<file path="src/rtl/dcache_pkg.sv">
// Shared types and geometry for the direct-mapped, write-through data cache responder.
package dcache_pkg;

  localparam int DEF_LINES          = 16;
  localparam int DEF_WORDS_PER_LINE = 4;

  // Address split: tag = [31:8], index = [7:4], word offset = [3:2].
  localparam int TAG_W = 24;
  localparam int IDX_W = 4;
  localparam int OFF_W = 2;

  typedef enum logic [1:0] {
    IDLE       = 2'd0,
    WRITE      = 2'd1,
    REFILL_REQ = 2'd2,
    REFILL     = 2'd3
  } state_e;

  function automatic logic [31:0] byte_merge(input logic [31:0] old_w,
                                             input logic [31:0] new_w,
                                             input logic [3:0]  mask);
    logic [31:0] res;
    res = old_w;
    for (int b = 0; b < 4; b++) begin
      if (mask[b]) res[8*b +: 8] = new_w[8*b +: 8];
    end
    return res;
  endfunction

endpackage

</file>
<file path="src/rtl/dcache_array.sv">
// Tag, valid and data storage for the cache: one combinational lookup port, a
// byte-masked word write port and a line-word refill port sharing the line index.
module dcache_array
  import dcache_pkg::*;
#(
  parameter int LINES          = DEF_LINES,
  parameter int WORDS_PER_LINE = DEF_WORDS_PER_LINE
) (
  input  logic             clk,
  input  logic             rst_n,
  input  logic [IDX_W-1:0] idx_i,
  input  logic [OFF_W-1:0] off_i,
  output logic [TAG_W-1:0] rd_tag_o,
  output logic             rd_valid_o,
  output logic [31:0]      rd_data_o,
  input  logic             wr_en_i,
  input  logic [3:0]       wr_mask_i,
  input  logic [31:0]      wr_data_i,
  input  logic             fill_en_i,
  input  logic [OFF_W-1:0] fill_off_i,
  input  logic [31:0]      fill_data_i,
  input  logic             inval_en_i,
  input  logic             set_en_i,
  input  logic [TAG_W-1:0] set_tag_i
);

  logic [LINES-1:0] valid_q;
  logic [TAG_W-1:0] tag_q  [LINES];
  logic [31:0]      data_q [LINES][WORDS_PER_LINE];

  assign rd_tag_o   = tag_q[idx_i];
  assign rd_valid_o = valid_q[idx_i];
  assign rd_data_o  = data_q[idx_i][off_i];

  // NOTE: sequential state is updated with non-blocking assignments so every
  // register samples pre-edge values regardless of process ordering.
  always_ff @(posedge clk or negedge rst_n) begin
    if (!rst_n) begin
      valid_q <= '0;
    end else if (set_en_i) begin
      valid_q[idx_i] <= 1'b1;
    end else if (inval_en_i) begin
      valid_q[idx_i] <= 1'b0;
    end
  end

  // NOTE: tag and data arrays carry no reset; a line is only trusted once its
  // valid bit is set, so resetting the RAM contents would buy nothing.
  always_ff @(posedge clk) begin
    if (set_en_i) tag_q[idx_i] <= set_tag_i;
    if (fill_en_i) begin
      data_q[idx_i][fill_off_i] <= fill_data_i;
    end else if (wr_en_i) begin
      data_q[idx_i][off_i] <= byte_merge(data_q[idx_i][off_i], wr_data_i, wr_mask_i);
    end
  end

endmodule

</file>
<file path="src/rtl/dcache_responder.sv">
// Direct-mapped write-through, no-write-allocate data cache with a single
// outstanding backing-memory request (line refill or word write).
module dcache_responder
  import dcache_pkg::*;
#(
  parameter int LINES          = DEF_LINES,
  parameter int WORDS_PER_LINE = DEF_WORDS_PER_LINE
) (
  input  logic        clk,
  input  logic        reset,
  input  logic [31:0] dcache_addr,
  input  logic        dcache_re,
  input  logic [3:0]  dcache_we,
  input  logic [31:0] dcache_din,
  output logic [31:0] dcache_dout,
  output logic        stall,
  output logic        mem_req_valid,
  input  logic        mem_req_ready,
  output logic        mem_req_rw,
  output logic [31:0] mem_req_addr,
  output logic [31:0] mem_req_data,
  output logic [3:0]  mem_req_mask,
  input  logic        mem_resp_valid,
  input  logic [31:0] mem_resp_data
);

  state_e           state_q, state_d;
  logic [31:2]      addr_q, addr_d;
  logic [31:0]      din_q, din_d;
  logic [3:0]       mask_q, mask_d;
  logic [OFF_W-1:0] cnt_q, cnt_d;
  logic [31:0]      dout_q, dout_d;
  logic             stall_q;

  logic [31:2]      lk_addr;
  logic [TAG_W-1:0] rd_tag;
  logic             rd_valid;
  logic [31:0]      rd_data;
  logic             hit;
  logic             wr_en, fill_en, inval_en, set_en;

  // Byte-offset bits never influence the cache; they are dropped here on purpose.
  logic [1:0] unused_addr_bits;
  assign unused_addr_bits = dcache_addr[1:0];

  // In IDLE the core's live address is looked up; otherwise the captured one.
  assign lk_addr = (state_q == IDLE) ? dcache_addr[31:2] : addr_q;
  assign hit     = rd_valid && (rd_tag == lk_addr[31:8]);

  dcache_array #(
    .LINES         (LINES),
    .WORDS_PER_LINE(WORDS_PER_LINE)
  ) u_array (
    .clk        (clk),
    .rst_n      (reset),
    .idx_i      (lk_addr[7:4]),
    .off_i      (lk_addr[3:2]),
    .rd_tag_o   (rd_tag),
    .rd_valid_o (rd_valid),
    .rd_data_o  (rd_data),
    .wr_en_i    (wr_en),
    .wr_mask_i  (dcache_we),
    .wr_data_i  (dcache_din),
    .fill_en_i  (fill_en),
    .fill_off_i (cnt_q),
    .fill_data_i(mem_resp_data),
    .inval_en_i (inval_en),
    .set_en_i   (set_en),
    .set_tag_i  (addr_q[31:8])
  );

  // NOTE: every signal driven here gets a default first, so no path through the
  // case statement can leave one unassigned and infer a latch.
  always_comb begin
    state_d       = state_q;
    addr_d        = addr_q;
    din_d         = din_q;
    mask_d        = mask_q;
    cnt_d         = cnt_q;
    dout_d        = dout_q;
    wr_en         = 1'b0;
    fill_en       = 1'b0;
    inval_en      = 1'b0;
    set_en        = 1'b0;
    mem_req_valid = 1'b0;
    mem_req_rw    = 1'b0;
    mem_req_addr  = '0;
    mem_req_data  = '0;
    mem_req_mask  = '0;

    unique case (state_q)
      IDLE: begin
        if (dcache_we != 4'b0000) begin
          addr_d  = dcache_addr[31:2];
          din_d   = dcache_din;
          mask_d  = dcache_we;
          wr_en   = hit;
          state_d = WRITE;
        end else if (dcache_re) begin
          addr_d = dcache_addr[31:2];
          if (hit) begin
            dout_d = rd_data;
          end else begin
            inval_en = 1'b1;
            state_d  = REFILL_REQ;
          end
        end
      end

      WRITE: begin
        mem_req_valid = 1'b1;
        mem_req_rw    = 1'b1;
        mem_req_addr  = {addr_q[31:2], 2'b00};
        mem_req_data  = din_q;
        mem_req_mask  = mask_q;
        if (mem_req_ready) state_d = IDLE;
      end

      REFILL_REQ: begin
        mem_req_valid = 1'b1;
        mem_req_addr  = {addr_q[31:4], 4'b0000};
        if (mem_req_ready) begin
          cnt_d   = '0;
          state_d = REFILL;
        end
      end

      REFILL: begin
        if (mem_resp_valid) begin
          fill_en = 1'b1;
          cnt_d   = cnt_q + 1'b1;
          if (cnt_q == OFF_W'(WORDS_PER_LINE - 1)) begin
            set_en  = 1'b1;
            // The requested word is either arriving now or already in the array.
            dout_d  = (addr_q[3:2] == cnt_q) ? mem_resp_data : rd_data;
            state_d = IDLE;
          end
        end
      end

      default: state_d = IDLE;
    endcase
  end

  always_ff @(posedge clk or negedge reset) begin
    if (!reset) begin
      state_q <= IDLE;
      addr_q  <= '0;
      din_q   <= '0;
      mask_q  <= '0;
      cnt_q   <= '0;
      dout_q  <= '0;
      stall_q <= 1'b0;
    end else begin
      state_q <= state_d;
      addr_q  <= addr_d;
      din_q   <= din_d;
      mask_q  <= mask_d;
      cnt_q   <= cnt_d;
      dout_q  <= dout_d;
      stall_q <= (state_d != IDLE);
    end
  end

  assign stall       = stall_q;
  assign dcache_dout = dout_q;

endmodule
</file>
<file path="config.mk">
export PLATFORM = asap7
export DESIGN_NAME = dcache_responder
export DESIGN_NICKNAME = d
export VERILOG_FILES = /design/src/rtl/dcache_pkg.sv /design/src/rtl/dcache_array.sv /design/src/rtl/dcache_responder.sv
export SDC_FILE = /design/constraint.sdc
export NUM_CORES = 2
export LEC_CHECK = 0
export ABC_CLOCK_PERIOD_IN_PS = 1170
export BUFFER_PORTS_ARGS = -buffer_cell BUFx2_ASAP7_75t_R
export CAP_MARGIN = 20
export CORE_AREA = 1 1 72.2 72.4
export CORNER = WC
export DETAILED_ROUTE_END_ITERATION = 8
export DIE_AREA = 0 0 73.2 73.4
export GPL_TIMING_DRIVEN = 0
export PLACE_DENSITY = 0.66
export SLEW_MARGIN = 10
export SYNTH_ARGS = -nofsm -noshare
export SYNTH_HDL_FRONTEND = slang
export SYNTH_SLANG_ARGS = --single-unit
</file>
<file path="constraint.sdc">
# times in ps, capacitances in fF
create_clock -name clk -period 1170 [get_ports clk]
set_input_delay 234 -clock clk [delete_from_list [all_inputs] [get_ports clk]]
set_output_delay 234 -clock clk [all_outputs]
set_load 1 [all_outputs]
</file>
==> reports/qor.yml <==
run_status:
  status: "finished, violations left"
  failed_checks: "max-slew violations, negative setup slack"
timing:
  fmax_mhz: 815
  fin_setup_tns_ps: -9107
  fin_crit_ps: 1226
  tightestPinTransition_ps: 326
  slew_headroom_pct: -1.96
  hold_ws_ps: 46.3
  timing.final.crit_share_pct: 105
  report.final.slew_viol_count: 4
  setup_ws_ps: -56.5
  final-hold-violation-count: 0
  final-setup-viol-count: 557
  clock_skew_ps: 27.3
  rsz0062_at_grt: "yes"
floorplanning:
  die-area_mm2: 0.00537
  coreArea_mm2: 0.00507
  die-height_um: 73.4
  pin_count: 208
  die_w_um: 73.2
  rows: 264
  start_util_pct: 39.8
setup_path:
  critPathKind: "flop to flop"
  cp.arrival_ps: 1400
  cp-start-kind: "flop"
  end_kind: "flop"
  critPathRequiredTime_ps: 1343
  worstPathMaxFanout: 10
clock_network:
  clkSinkCount: 2551
  clockRootBuffer: "BUFx16f"
  clkTransAtPathRegs_ps: 23
  clk_latency_ps: 196
  numCtsBuffers: 151
  cts-hold-fix-buffers: 0
  htree_levels: 4
  clock_path_buffers: 4
  cts_tree: "built"
finish:
  finish.utilization_pct: 42.6
  final_common_cell: "DFFHQNx1"
  drive_gt1_share_pct: 30.1
  most-common-layout-cells: "2,432 x DFFHQNx1, 1,667 x BUFx2, 1,231 x AO21x1, 1,170 x AND3x1, 1,116 x AOI221x1"
  syn_to_final_growth_pct: 6.90
  nNetsFinal: 14900
  final_cells: 15700
  n_antenna_cell: 0
power:
  p_leak_nw: 27600
  ir_worst_vdd_mv: 2.25
  power_density_mw_per_mm2: 3510
drt:
  viasPerCell: 12.8
  wl_mm: 125
  dr.pass1.iters: 8
  vias: 201000
  ant_nets: 0
  wl_per_cell_um: 7.95
  drc_errors: 0
  drt_iter0_markers: 7732
grt:
  grtUsagem3_pct: 43.2
  grt.overflow.total: 0
  grtUsagem2_pct: 42.7
  grt.busiest_layer: "M3"
  grt_pass1_wl_mm: 149
  grt_pass1_vias: 146000
  grt_max_degree: 40
  gr-usage-m4_pct: 24.9
  track_usage_pct: 26.2
synthesis:
  synth_cells: 14300
  synth-seq-cells: 2551
  synth_top_flop_cell: "DFFHQNx1"
  syn_area_mm2: 0.00202
  synth_warnings: 1
  avgSynthCellArea_um2: 0.142
  async_flop_share_pct: 4.66
  synth.distinct_cells: 47
  seq_area_frac_synth_pct: 37.3
run:
  maxCapViolCount: 0
placed_design:
  port_buffers: 199
  place_inst: 15400
  gp_congestion: 0.939
  dpl_worst_slack_ps: -307
  dp_hpwl_mm: 97.4
hold_path:
  hold_path_class: "primary input to asynchronous set/reset pin"
[state kept, by name, summed over array words and instances, names as in the netlist]
name and count:
addr_q 30, dcache_dout 32, u_array.tag_q 384, state_q 2
cnt_q 2, stall 1, u_array.valid_q 16, din_q 32
u_array.data_q 2048, mask_q 4
[cell type report]
cell class                      instances  area [um2]
Fill cell                           23500        2910
Multi-Input combinational cell       9373        1090
Sequential cell                      2551         754
Buffer                               1915         161
Clock buffer                          227        77.9
Timing Repair Buffer                  267        23.2
Tap cell                              794        23.2
Inverter                              421        18.4
Clock inverter                         40        5.88
Tie cell                              121        5.29
[final timing paths]
path                                        from                      to  slack [ps]  cells after the start
setup / recovery                      state_q[0]  u_array.data_q[13][11]         -56                     19
hold / removal                             reset                cnt_q[1]          46                      1
setup reg to reg                      state_q[0]  u_array.data_q[13][11]         -56                     19
hold reg to reg            u_array.tag_q[15][15]   u_array.tag_q[15][15]          78                      1
max in group asynchronous                  reset          dcache_dout[1]         916                      3
min in group clk           u_array.tag_q[15][15]   u_array.tag_q[15][15]          78                      1
[critical path, cell delays in order (launching register included)]
cell and delay [ps]:
DFFASRHQNx1 107, BUFx3 43, NAND2x2 30, OR3x1 33, BUFx3 35, BUFx3 61
BUFx3 68, BUFx2 66, BUFx3 84, AO21x1 44, AND4x1 88, OAI22x1 36
OA31x2 45, OR4x2 95, OAI21x1 46, BUFx6f 48, BUFx3 77, AND2x2 76
AOI22x1 29, OA21x2 43
[cell usage after synthesis, types with 26 or more instances]
| master | instances | area [um2] |
|---|---|---|
| DFFHQNx1 | 2432 | 709 |
| BUFx2 | 1558 | 114 |
| AO21x1 | 1231 | 108 |
| AND3x1 | 1170 | 102 |
| AOI221x1 | 1116 | 228 |
| AOI21x1 | 1113 | 130 |
| AND2x2 | 963 | 84.2 |
| AO32x1 | 651 | 75.9 |
| OAI22x1 | 633 | 92.3 |
| INVx1 | 421 | 18.4 |
| AND4x1 | 372 | 38.0 |
| OR2x2 | 326 | 28.5 |
| NAND2x1 | 310 | 27.1 |
| OA21x2 | 305 | 31.1 |
| NOR2x1 | 253 | 22.1 |
| OR3x1 | 229 | 20.0 |
| BUFx3 | 174 | 15.2 |
| OAI21x1 | 132 | 15.4 |
| OA211x2 | 130 | 15.2 |
| OA31x2 | 128 | 28.0 |
| DFFASRHQNx1 | 119 | 45.1 |
| BUFx6f | 107 | 15.6 |
| OA222x2 | 83 | 14.5 |
| OA22x2 | 54 | 7.87 |
| BUFx4f | 50 | 5.83 |
| OR4x1 | 43 | 4.39 |
| AO22x1 | 42 | 5.51 |
| BUFx12f | 26 | 6.82 |
[through the flow]
stage / cell area [um2] / power [mW]
6_report: 2160 / 7.58
5_1_grt: 2160 / 7.41
4_1_cts: 2160 / 7.22
3_5_place_dp: 2070 / 5.28
3_3_place_gp: 2060 / 5.27
2_1_floorplan: 2030 / 4.16
[kinds of logic after synthesis]
family                 Yosys count  synth area share [%]
flip-flops                    2551                  37.3
other                            2               0.00433
buffers and inverters         2339                  8.70
XOR/XNOR                         6                0.0484
AO/OA/AOI/OAI                 5667                  37.5
AND/OR/NAND/NOR               3699                  16.4
[timing repair]
action | 4_1_cts | 5_1_grt
pin swaps | 21 | 5
endpoints found under the setup margin | 1631 | 315
cloned | 0 | 1
setup buffers | 36 | 11
gates resized for setup | 127 | 115
[report_power, final]
part           total, mW  internal [mW]  switching, mW
sequential          2.30           2.21         0.0860
combinational       3.26           1.06           2.18
clock               2.02           1.18          0.832
total               7.58           4.46           3.10
[metal layers]
| metal | wire length, um | vias to the layer above |
|---|---|---|
| M4 | 29700 | 10200 |
| M1 | - | 54300 |
| M6 | 5310 | 443 |
| M2 | 27800 | 103000 |
| M5 | 13800 | 2905 |
| M3 | 47400 | 30300 |
| M7 | 856 | - |
No activity file was read; power rests on OpenSTA's default activity.
